### src/rtl/memory_bus_arbiter.sv
// ---------------------------------------------------------------------------
// memory_bus_arbiter
//
// Shares the one processor memory bus between instruction fetch (read-only)
// and load/store (read/write). Only one transaction is in flight at a time.
// Load/store has fixed priority. A streak counter stops fetch from starving:
// once MAX_DATA_STREAK data grants have been made while fetch was waiting,
// the next arbitration goes to fetch.
//
// Handshake: a requester raises req and holds it, together with its
// address/data, until it sees its one-cycle gnt pulse. A read finishes with a
// one-cycle rsp_valid pulse, and rdata holds until the next read for that
// port. A write never produces a response. Once the arbiter has sampled a
// request in IDLE, the transaction runs to completion even if req drops
// before gnt.
//
// Ports:
//   clk, reset                      rising-edge clock, async active-high reset
//   fetch_req/fetch_addr            fetch read request
//   fetch_gnt/fetch_rsp_valid       fetch grant pulse / read-data-valid pulse
//   fetch_rdata                     fetch read data (held)
//   data_req/data_we/data_addr/
//   data_wdata                      load/store request
//   data_gnt/data_rsp_valid         load/store grant pulse / load-valid pulse
//   data_rdata                      load data (held)
//   rd_mem_en/rd_mem_addr           read strobe/address to the memory/IO mux
//   rd_mem_data                     read data from the mux, RD_LATENCY later
//   wr_mem_en/wr_mem_addr/
//   wr_mem_data                     write strobe/address/data to the mux
//   busy                            high whenever the FSM is not IDLE
//   dbg_state_o                     current FSM state (IDLE=0 ISSUE=1
//                                   WAIT=2 RESP=3)
// ---------------------------------------------------------------------------
module memory_bus_arbiter #(
    parameter int ADDR_BITS       = 16,
    parameter int DATA_BITS       = 8,
    parameter int RD_LATENCY      = 1,
    parameter int MAX_DATA_STREAK = 4
) (
    input  logic                 clk,
    input  logic                 reset,
    input  logic                 fetch_req,
    input  logic [ADDR_BITS-1:0] fetch_addr,
    output logic                 fetch_gnt,
    output logic                 fetch_rsp_valid,
    output logic [DATA_BITS-1:0] fetch_rdata,
    input  logic                 data_req,
    input  logic                 data_we,
    input  logic [ADDR_BITS-1:0] data_addr,
    input  logic [DATA_BITS-1:0] data_wdata,
    output logic                 data_gnt,
    output logic                 data_rsp_valid,
    output logic [DATA_BITS-1:0] data_rdata,
    output logic                 rd_mem_en,
    output logic [ADDR_BITS-1:0] rd_mem_addr,
    input  logic [DATA_BITS-1:0] rd_mem_data,
    output logic                 wr_mem_en,
    output logic [ADDR_BITS-1:0] wr_mem_addr,
    output logic [DATA_BITS-1:0] wr_mem_data,
    output logic                 busy,
    output logic [1:0]           dbg_state_o
);

    typedef enum logic [1:0] {
        IDLE  = 2'd0,
        ISSUE = 2'd1,
        WAIT  = 2'd2,
        RESP  = 2'd3
    } state_t;

    localparam int SW = $clog2(MAX_DATA_STREAK + 1);
    localparam logic [SW-1:0] STREAK_MAX = SW'(MAX_DATA_STREAK);
    // RD_LATENCY is 1..4, so the WAIT countdown fits in two bits.
    localparam logic [1:0] WAIT_LOAD = 2'(RD_LATENCY - 1);

    state_t               state_q;
    logic [1:0]           wait_q;
    logic [SW-1:0]        streak_q;
    logic [SW-1:0]        streak_d;
    logic                 win_fetch_q;   // winner of the in-flight transaction
    logic                 we_q;          // in-flight transaction is a write
    logic                 fetch_gnt_q;
    logic                 data_gnt_q;
    logic                 fetch_rsp_q;
    logic                 data_rsp_q;
    logic [DATA_BITS-1:0] fetch_rdata_q;
    logic [DATA_BITS-1:0] data_rdata_q;
    logic                 rd_en_q;
    logic [ADDR_BITS-1:0] rd_addr_q;
    logic                 wr_en_q;
    logic [ADDR_BITS-1:0] wr_addr_q;
    logic [DATA_BITS-1:0] wr_data_q;

    logic any_req;
    logic fetch_wins;

    assign any_req    = fetch_req | data_req;
    // Fetch takes the bus when load/store is quiet or the streak is used up.
    assign fetch_wins = fetch_req & (~data_req | (streak_q == STREAK_MAX));

    // The streak only moves in IDLE, where arbitration happens.
    always_comb begin
        streak_d = streak_q;
        if (state_q == IDLE) begin
            if (!fetch_req) begin
                streak_d = '0;
            end else if (fetch_wins) begin
                streak_d = '0;
            end else if (streak_q != STREAK_MAX) begin
                // data_req won while fetch waited
                streak_d = streak_q + 1'b1;
            end
        end
    end

    always_ff @(posedge clk or posedge reset) begin
        if (reset) begin
            state_q       <= IDLE;
            wait_q        <= '0;
            streak_q      <= '0;
            win_fetch_q   <= 1'b0;
            we_q          <= 1'b0;
            fetch_gnt_q   <= 1'b0;
            data_gnt_q    <= 1'b0;
            fetch_rsp_q   <= 1'b0;
            data_rsp_q    <= 1'b0;
            fetch_rdata_q <= '0;
            data_rdata_q  <= '0;
            rd_en_q       <= 1'b0;
            rd_addr_q     <= '0;
            wr_en_q       <= 1'b0;
            wr_addr_q     <= '0;
            wr_data_q     <= '0;
        end else begin
            // Pulses default low; each is raised for exactly one state.
            fetch_gnt_q <= 1'b0;
            data_gnt_q  <= 1'b0;
            fetch_rsp_q <= 1'b0;
            data_rsp_q  <= 1'b0;
            rd_en_q     <= 1'b0;
            wr_en_q     <= 1'b0;
            streak_q    <= streak_d;

            case (state_q)
                IDLE: begin
                    if (any_req) begin
                        win_fetch_q <= fetch_wins;
                        we_q        <= ~fetch_wins & data_we;
                        fetch_gnt_q <= fetch_wins;
                        data_gnt_q  <= ~fetch_wins;
                        // Strobes and addresses are registered here so they
                        // appear together with gnt in ISSUE.
                        if (fetch_wins) begin
                            rd_en_q   <= 1'b1;
                            rd_addr_q <= fetch_addr;
                        end else if (!data_we) begin
                            rd_en_q   <= 1'b1;
                            rd_addr_q <= data_addr;
                        end else begin
                            wr_en_q   <= 1'b1;
                            wr_addr_q <= data_addr;
                            wr_data_q <= data_wdata;
                        end
                        state_q <= ISSUE;
                    end
                end
                ISSUE: begin
                    if (we_q) begin
                        state_q <= IDLE;
                    end else begin
                        wait_q  <= WAIT_LOAD;
                        state_q <= WAIT;
                    end
                end
                WAIT: begin
                    if (wait_q == 2'd0) begin
                        if (win_fetch_q) begin
                            fetch_rdata_q <= rd_mem_data;
                            fetch_rsp_q   <= 1'b1;
                        end else begin
                            data_rdata_q  <= rd_mem_data;
                            data_rsp_q    <= 1'b1;
                        end
                        state_q <= RESP;
                    end else begin
                        wait_q <= wait_q - 1'b1;
                    end
                end
                RESP: begin
                    state_q <= IDLE;
                end
                default: begin
                    state_q <= IDLE;
                end
            endcase
        end
    end

    assign fetch_gnt       = fetch_gnt_q;
    assign data_gnt        = data_gnt_q;
    assign fetch_rsp_valid = fetch_rsp_q;
    assign data_rsp_valid  = data_rsp_q;
    assign fetch_rdata     = fetch_rdata_q;
    assign data_rdata      = data_rdata_q;
    assign rd_mem_en       = rd_en_q;
    assign rd_mem_addr     = rd_addr_q;
    assign wr_mem_en       = wr_en_q;
    assign wr_mem_addr     = wr_addr_q;
    assign wr_mem_data     = wr_data_q;
    assign busy            = (state_q != IDLE);
    assign dbg_state_o     = state_q;

endmodule

### config.mk
export PLATFORM = ihp-sg13g2
export DESIGN_NAME = memory_bus_arbiter
export DESIGN_NICKNAME = d
export VERILOG_FILES = /design/src/rtl/memory_bus_arbiter.sv
export SDC_FILE = /design/constraint.sdc
export NUM_CORES = 1
export LEC_CHECK = 0
export BUFFER_PORTS_ARGS = -buffer_cell sg13g2_buf_2
export CAP_MARGIN = 20
export CORE_ASPECT_RATIO = 2
export CORE_MARGIN = 20
export CORE_UTILIZATION = 45
export DETAILED_ROUTE_END_ITERATION = 7
export PLACE_DENSITY = 0.75
export SYNTH_ARGS = -nofsm -noshare
export SYNTH_HDL_FRONTEND = slang
export SYNTH_SLANG_ARGS = --single-unit
### constraint.sdc
create_clock -name clk -period 1.7 [get_ports clk]
set_clock_uncertainty 0.15 [all_clocks]
set_input_delay 0.085 -clock clk [delete_from_list [all_inputs] [get_ports clk]]
set_output_delay 0.085 -clock clk [all_outputs]
set_load 0.05 [all_outputs]
# After elaboration in Yosys (flattened, before gate mapping)
# Index checks and enable logic that the tools add are counted.
[totals] register_bits=71 inputBits=53 output_inout_bits=65 word_cells=78
[op_classes] addsub=2 eq_ne=11 muxes=30 bitwise_logic=7 reduce_logical=12
[op_table] op="$mux 16" count=2
[op_table] op="$mux 1" count=18
[op_table] op="$reduce_and 3->1" count=4
[op_table] op="$mux 2" count=5
[op_table] op="$mux 3" count=3
[op_table] op="$ne 2x2->1 const B" count=4
[op_table] op="$pmux 2 s4" count=1
[op_table] op="$reduce_and 2->1" count=3
[op_table] op="$eq 2x2->1 const B" count=2
[op_table] op="$logic_not 2->1" count=2
[op_table] op="$pmux 2 s2" count=1
[op_table] op="$reduce_and 4->1" count=1
[op_table] op="$reduce_bool 2->1" count=2
[op_table] op="$add 3x1->3 const B" count=1
[op_table] op="$eq 3x3->1 const B" count=1
[op_table] op="$ne 3x1->1 const B" count=1
[op_table] op="$ne 3x3->1 const B" count=1
[op_table] op="$not 1->1" count=3
[op_table] op="$and 1x1->1" count=2
[op_table] op="$eq 2x1->1 const B" count=1
[op_table] op="$ne 2x1->1 const B" count=1
[op_table] op="$or 1x1->1" count=2
[op_table] op="$sub 2x1->2 const B" count=1

# Longest topological paths before layout
# Gate-level depths: netlist (run 1).
[depth] depth_word=6 depth_mapped=7 mapped_depth_nobuf=5

# Worst setup path before layout (run 1)
# OpenSTA, ideal clock, no wires.
[synth_path] kind="reg2reg" startpoint="register state_q[0] (netlist: dbg_state_o[0])" endpoint="register wr_addr_q[0] (netlist: wr_mem_addr[0])" setup_time_ps=121 arrival_time_ps=1094 required_time_ps=1429 path_slack_ps=335 stages_incl_launch_ff=8 path_buffers=2 period_less_slack_ps=1365 path_cell_list="dfrbpq_1 -> nor2_2 -> inv_4 -> nor2_2 -> nand3_1 -> buf_4 -> buf_8 -> mux2_1"
[synth_via] elab_chain_len=2
[synth_lines] item="start, declared" line="76" rtl="state_t state_q;"
[synth_lines] item="start signal, assigned" line="118" rtl="state_q <= IDLE;"
[synth_lines] item="start signal, assigned" line="164" rtl="state_q <= ISSUE;"
[synth_lines] item="start signal, assigned" line="169" rtl="state_q <= IDLE;"
[synth_lines] item="$logic_not 2->1" line="144" rtl="case (state_q)"
[synth_lines] item="$reduce_and 4->1 (no line)"
[synth_lines] item="end signal, assigned" line="161" rtl="wr_addr_q <= data_addr;"
[synth_lines] item="end, declared" line="91" rtl="logic [ADDR_BITS-1:0] wr_addr_q;"
# No other way between the ends.
# A chain may end at the register's enable or synchronous reset.

# Worst setup path in the final report (run 1)
[layout_path] startpoint="register state_q[0] (netlist: dbg_state_o[0])" endpoint="register streak_q[1]"
[layout_via] elab_chain_len=2
[layout_lines] item="$logic_not 2->1" line="104" rtl="if (state_q == IDLE) begin"
[layout_lines] item="$reduce_and 2->1 (no line)"
[layout_lines] item="end signal, assigned" line="142" rtl="streak_q <= streak_d;"
[layout_lines] item="end, declared" line="78" rtl="logic [SW-1:0] streak_q;"
# No other way between the ends.

==> summary.md, run 1 <==
| Metric | Value |
|---|---|
| Tcrit/Tclk final | `a little over nine tenths` |
| Drt first pass iters | `4` |
| Total number of vias | `around 2600` |
| CP startpoint kind | `register` |
| Min setup slack post-route | `approximately 0.077 ns` |
| Share of layout cells above drive strength 1 | `32.2%` |
| Routed wire length | `~13 mm` |
| Reg-to-Reg Start | `dbg_state_o[0]$_DFFE_PP0P_` |
| Final Hold Viols | `0` |
| Residual DRC | `0` |
| Rows | `40` |
| Synth unique cells | `26` |
| IO Port Bufs | `117` |
| Violated checks | `max-fanout violations` |
| WL per Instance | `29.3 um` |
| Final setup viols | `0` |
| DR vias/cell | `5.62` |
| Buffer depth of the longest clock path | `2` |
| Reg2reg end | `streak_q[1]$_DFFE_PP0P_` |
| Startpoint of the worst hold path | `rd_mem_addr[7]$_DFFE_PP0P_` |
| Dpl ws | `0.237 ns` |
| WHS Path Cells | `2` |
| Commonest cells after routing, fill and taps aside | `buf_2, dfrbpq_1, dlygate4sd3_1, mux2_1, inv_1` |
| CTS tree | `done` |
| Final GP Congestion | `0.561` |
| Vias in the first global route | `2654` |
| Fin Setup TNS | `0 ns` |
| Most common cell after layout, fill and taps aside | `buf_2` |
| Clock root cell | `buf_8` |
| Maximum vdd drop | `12.5 mV` |
| Final Cell Area | `8300 um2` |
| Gate Count Post-Synth | `between 200 and 250` |
| Area Overhead vs Synth | `52.6%` |
| Critical path peak fanout | `6` |
| N_taps | `0` |
| I/O pin cnt | `118` |
| CP required | `1.72 ns` |
| Max-fanout violation count | `1` |
| Largest net degree at the start of global routing | `17` |
| Max frequency | `616 MHz` |
| Core area | `11700 um2` |
| Initial antenna violation count | `0` |
| Fin Hold WS | `0.152 ns` |
| Reg-to-reg slack, setup | `0.08 ns` |
| Die footprint | `23000 um2` |
| Final nets | `506` |
| Setup crit end | `streak_q[1]$_DFFE_PP0P_` |
| Global-route wire length before repair | `about 20 mm` |
| Critical path startpoint | `dbg_state_o[0]$_DFFE_PP0P_` |
| R2R depth | `5` |
| Grt total ovfl | `0` |
| Chip height | `195 um` |
| Max-Slew Margin vs Limit | `90.2%` |
| Crit path DAT | `1.65 ns` |
| Hold WC Path Type | `register to register` |
| Cell area after synthesis | `5440 um2` |
| Syn. warnings | `1` |
| DR iter-0 viols | `196` |
| Total GRT Usage | `8.24%` |
| RSZ-0062 raised after global routing | `no` |
| Placed cell areas | `6530 um2` |
| Lkg Pwr | `300 nW` |
| # clock sinks | `approximately 70` |
| Cell area power density | `1010 nW/um2` |
| Fin crit period | `1.62 ns` |
| Register area share after synthesis | `64.0%` |
| Fin. max-slew vios | `0` |
| Synthesized flop and latch total | `71` |
| Clk slew on worst S/H paths | `approximately 0.030 ns` |
| CP Class | `register to register` |
| Initial Util | `46.5%` |
| Clock Latency Late Sink | `0.29 ns` |
| Diodes inserted | `0` |
| Htree depth | `4` |
| Die width | `roughly 120 um` |
| Critical Path End Type | `register` |
| HPWL after DPL | `9.89 mm` |
| Synth Net Count | `292` |
| Post-route ant nets | `0` |
| Max Cap Viol | `0` |
| Outcome | `complete, but fails checks` |
| Mean post-synth cell area | `between 20 and 25 um2` |
| Worst slew pin tran | `between 0.2 and 0.25 ns` |
| TritonCTS buffer count | `17` |
[repair_timing]
item | CTS | global route
setup buffers | 0 | 7
hold buffers | 56 | 0
hold endpoints to repair | 66 | 0
resized for setup | 0 | 2
setup endpoints to repair | 0 | 2
[state kept, by name (all words and copies together), names as in the netlist, 2 cells and up]
signal       count
dbg_state_o      2
fetch_rdata      8
streak_q         3
wr_mem_addr     16
data_rdata       8
wr_mem_data      8
wait_q           2
rd_mem_addr     16
[per-layer routing]
| layer | up-vias | wire [um] | part of all wire [%] | track usage (%) |
|---|---|---|---|---|
| Metal1 | 1322 | - | - | - |
| Metal2 | 1197 | 8120 | 60 | 24.4 |
| Metal3 | 68 | 4830 | 36 | 10.1 |
| Metal4 | 0 | 525 | 3.9 | 0.345 |
| Metal5 | - | 0 | 0 | 0 |
[synthesized netlist by cell type]
library cell,count,area (um2)
a21o_1,3,38.1
a21oi_1,2,18.1
a221oi_1,16,232
a22oi_1,1,10.8
and2_1,2,18.1
and3_1,1,12.7
buf_1,5,36.3
buf_2,1,9.07
buf_4,4,58.1
buf_8,4,94.3
dfrbpq_1,71,3480
inv_1,24,131
inv_4,1,10.9
mux2_1,41,744
nand2_1,7,50.8
nand2b_1,1,9.07
nand2b_2,1,14.5
nand3_1,1,9.07
nand4_1,2,21.8
nor2_1,19,138
nor2_2,2,21.8
nor2b_1,3,27.2
nor2b_2,2,25.4
nor3_1,17,154
nor4_1,1,10.9
o21ai_1,7,63.5
[worst max-delay path: stages (launching register included)]
cell	delay, ns
dfrbpq_1	0.22
nor2_2	0.12
nand4_1	0.14
dlygate4sd3_1	0.42
o21ai_1	0.08
dlygate4sd3_1	0.38
[where the power goes]
group	total, mW	switching, mW	internal, mW
registers	3.54	0.264	3.27
clock network	1.99	0.564	1.42
logic	2.89	1.86	1.02
[through the flow]
step / std cells / utilization [%] / total power, mW
2_1_floorplan: 239 / - / 5.46
3_3_place_gp: 371 / 55.9 / 6.23
3_5_place_dp: 371 / 55.9 / 6.28
4_1_cts: 453 / 70.5 / 8.40
5_1_grt: 460 / 71.0 / 8.72
6_report: 460 / 71.0 / 8.41
[cell families (layout without fill, tap and decap cells)]
logic type	Yosys count	count (layout)	share of synthesized area (%)
DFF	71	71	64.0
buffers and inverters	39	260	6.24
and+or+nand+nor	59	59	9.44
muxes	41	41	13.7
AOI/OAI and AO/OA	29	29	6.67
[final cells by class]
| type | count | area, um2 |
|---|---|---|
| flip-flops and latches | 71 | 3480 |
| fillers | 477 | 3390 |
| repair buffers | 209 | 2260 |
| multi-input cells | 129 | 1620 |
| clock buffers | 17 | 749 |
| inverters | 25 | 142 |
| clock inverters | 9 | 49.0 |
[worst min path at each step]
stage / endpoint / slack (ns)
floorplan: streak_q[1]$_DFFE_PP0P_ / 0.05
global placement: wr_mem_data[0]$_DFFE_PP0P_ / 0.13
detailed placement: wr_mem_data[5]$_DFFE_PP0P_ / 0.13
CTS: rd_mem_addr[14]$_DFFE_PP0P_ / 0.15
global route: rd_mem_addr[0]$_DFFE_PP0P_ / 0.18
finish: rd_mem_addr[7]$_DFFE_PP0P_ / 0.15
No activity file was read; power rests on OpenSTA's default activity.
==> run 2: changes to the inputs <==
Settings changed: CORE_UTILIZATION 45 to 25, PLACE_DENSITY 0.75 to 0.45.
==> run 2 against run 1 <==
Against the previous run:
- wire length grew 3.7%
- the flow still finishes with violations (max-fanout violations)
- die area rose by 56%
- utilization decreased by 32 points
- cell count shrank 0.43%
- clock power about the same
- count of clock-buffer cells in the layout unchanged
- via count shrank 4.2%
- design area shrank 0.42%
- global-route usage decreased by 2.7 points
- largest cell class unchanged
==> summary.md, run 2 (same netlist as run 1, synthesis figures left out) <==
| Metric | Value |
|---|---|
| Initial antenna violation count | `0` |
| Global-route wire length before repair | `20.7 mm` |
| Int Pwr | `5.71 mW` |
| TritonCTS buffer count | `17` |
| Final Hold Viols | `0` |
| Outcome | `complete, but fails checks` |
| Diodes inserted | `0` |
| Hold WC Path Type | `input port to asynchronous set/reset pin` |
| Total number of vias | `2478` |
| Layout Cells excl Fill | `458` |
| Fin crit period | `1.59 ns` |
| Final nets | `504` |
| Buffer depth of the longest clock path | `2` |
| DR vias/cell | `~5.4` |
| Clk slew on worst S/H paths | `0.03 ns` |
| Total power | `approximately 8.4 mW` |
| Most common cell after layout, fill and taps aside | `buf_2` |
| Metal2 Resource Use GR | `14.2%` |
| Largest net degree at the start of global routing | `17` |
| Grt total ovfl | `0` |
| Total GRT Usage | `5.50%` |
| CTS tree | `done` |
| Metal3 global-route usage | `8.41%` |
| Top Usage Layer GRT | `Metal2` |
| Sw Pwr | `2.67 mW` |
| Logic pwr share | `34.0%` |
| Post-route ant nets | `0` |
| Violated checks | `max-fanout violations` |
| Share of layout cells above drive strength 1 | `31.4%` |
| Max-fanout violation count | `1` |
| Critical path peak fanout | `7` |
| Htree depth | `4` |
| Critical Path End Type | `register` |
| Initial Util | `25.7%` |
| Inst Count DP | `375` |
| Rows | `54` |
| Area Overhead vs Synth | `51.9%` |
| IO Port Bufs | `117` |
| Final setup viols | `0` |
| Metal4 usage | `less than 1%` |
| Core area | `21200 um2` |
| CP Class | `register to register` |
| Die width | `144 um` |
| Sw Ratio | `31.9%` |
| I/O pin cnt | `between 100 and 150` |
| Worst slew pin tran | `0.259 ns` |
| Drt first pass iters | `5` |
| Maximum vdd drop | `6.86 mV` |
| Clock Latency Late Sink | `roughly 0.29 ns` |
| Chip height | `249 um` |
| CP startpoint kind | `register` |
| Fin Setup TNS | `0 ns` |
| Max Cap Viol | `0` |
| Final GP Congestion | `0.567` |
| Lkg Pwr | `875 nW` |
| Fin. max-slew vios | `0` |
| CP required | `between 1.5 and 2 ns` |
| Cell area power density | `1010 nW/um2` |
| Routed wire length | `14.0 mm` |
| Final Core Density | `39.0%` |
| Die footprint | `35900 um2` |
| Clock root cell | `buf_8` |
| Crit path DAT | `about 1.6 ns` |
| Residual DRC | `0` |
| Tcrit/Tclk final | `93.8%` |
| Max-Slew Margin vs Limit | `between 80% and 90%` |
| Commonest cells after routing, fill and taps aside | `buf_2, dfrbpq_1, dlygate4sd3_1, mux2_1, inv_1` |
| DR iter-0 viols | `97` |
| HPWL after DPL | `approximately 11 mm` |
| WL per Instance | `30.5 um` |
| Sequential Power Share | `42.1%` |
| Clock power share | `23.9%` |
| Vias in the first global route | `2748` |
| # clock sinks | `71` |
| Max frequency | `627 MHz` |
| N_taps | `0` |
## run 2: cell count changes in the layout (fill, tap and decap cells not counted)
cell           change
dlygate4sd3_1      -2
buf_2              -5
buf_4              +1
buf_1              +4
## run 2: layer usage
metal   vias to the layer above  routed length [um]  part of all wire, %
Metal3                       53                6200                   44
Metal1                     1318                   -                    -
Metal5                        -                   6                0.043
Metal4                        2                 336                  2.4
Metal2                     1105                7420                   53
## run 2: worst max-delay path: stages, from the launching register on
cell and delay, ns:
dfrbpq_1 0.21, nor2_2 0.12, buf_1 0.10, nand2b_2 0.13, a21o_1 0.19, a221oi_1 0.17, dlygate4sd3_1 0.40
## run 2: what timing repair did
item | CTS | global route
resized for setup | 0 | 0
setup endpoints to repair | 0 | 1
hold buffers | 55 | 0
hold endpoints to repair | 61 | 0
setup buffers | 0 | 3
## run 2: stage by stage
stage / hold WS [ns] / cell area (um2) / setup WS [ns]
after CTS: 0.0510 / 8260 / 0.0584
final: 0.0345 / 8260 / 0.106
after detailed placement: 0.128 / 6560 / 0.225
after global routing: 0.0737 / 8260 / -0.00504
after floorplan: 0.0498 / 5440 / 0.0194
after global placement: 0.129 / 6560 / 0.279
## run 2: final cells by class
type	instances	area [um2]
clock inverters	9	49.0
fillers	1313	12900
repair buffers	207	2220
multi-input cells	129	1620
inverters	25	142
clock buffers	17	749
flip-flops and latches	71	3480
## run 2: worst paths after layout
path / slack (ns) / to / cells past startpoint / from
worst max-delay path: 0.11 / rd_mem_addr[4]$_DFFE_PP0P_ / 6 / dbg_state_o[0]$_DFFE_PP0P_
worst min-delay path: 0.03 / data_rdata[3]$_DFFE_PP0P_ / 2 / reset
worst max register to register: 0.11 / rd_mem_addr[4]$_DFFE_PP0P_ / 6 / dbg_state_o[0]$_DFFE_PP0P_
worst min register to register: 0.15 / rd_mem_addr[3]$_DFFE_PP0P_ / 2 / rd_mem_addr[3]$_DFFE_PP0P_
max in group asynchronous: 0.91 / wr_mem_data[6]$_DFFE_PP0P_ / 4 / reset
min in group clk: 0.15 / rd_mem_addr[3]$_DFFE_PP0P_ / 2 / rd_mem_addr[3]$_DFFE_PP0P_
## run 2: power groups by stage
stage / logic [mW] / registers, mW / clock network (mW)
3_5_place_dp: 2.77 / 3.55 / 0
2_1_floorplan: 0.804 / 4.65 / 0
5_1_grt: 3.03 / 3.60 / 2.12
4_1_cts: 2.88 / 3.54 / 2.05
6_report: 2.85 / 3.53 / 2.00
3_3_place_gp: 2.76 / 3.55 / 0
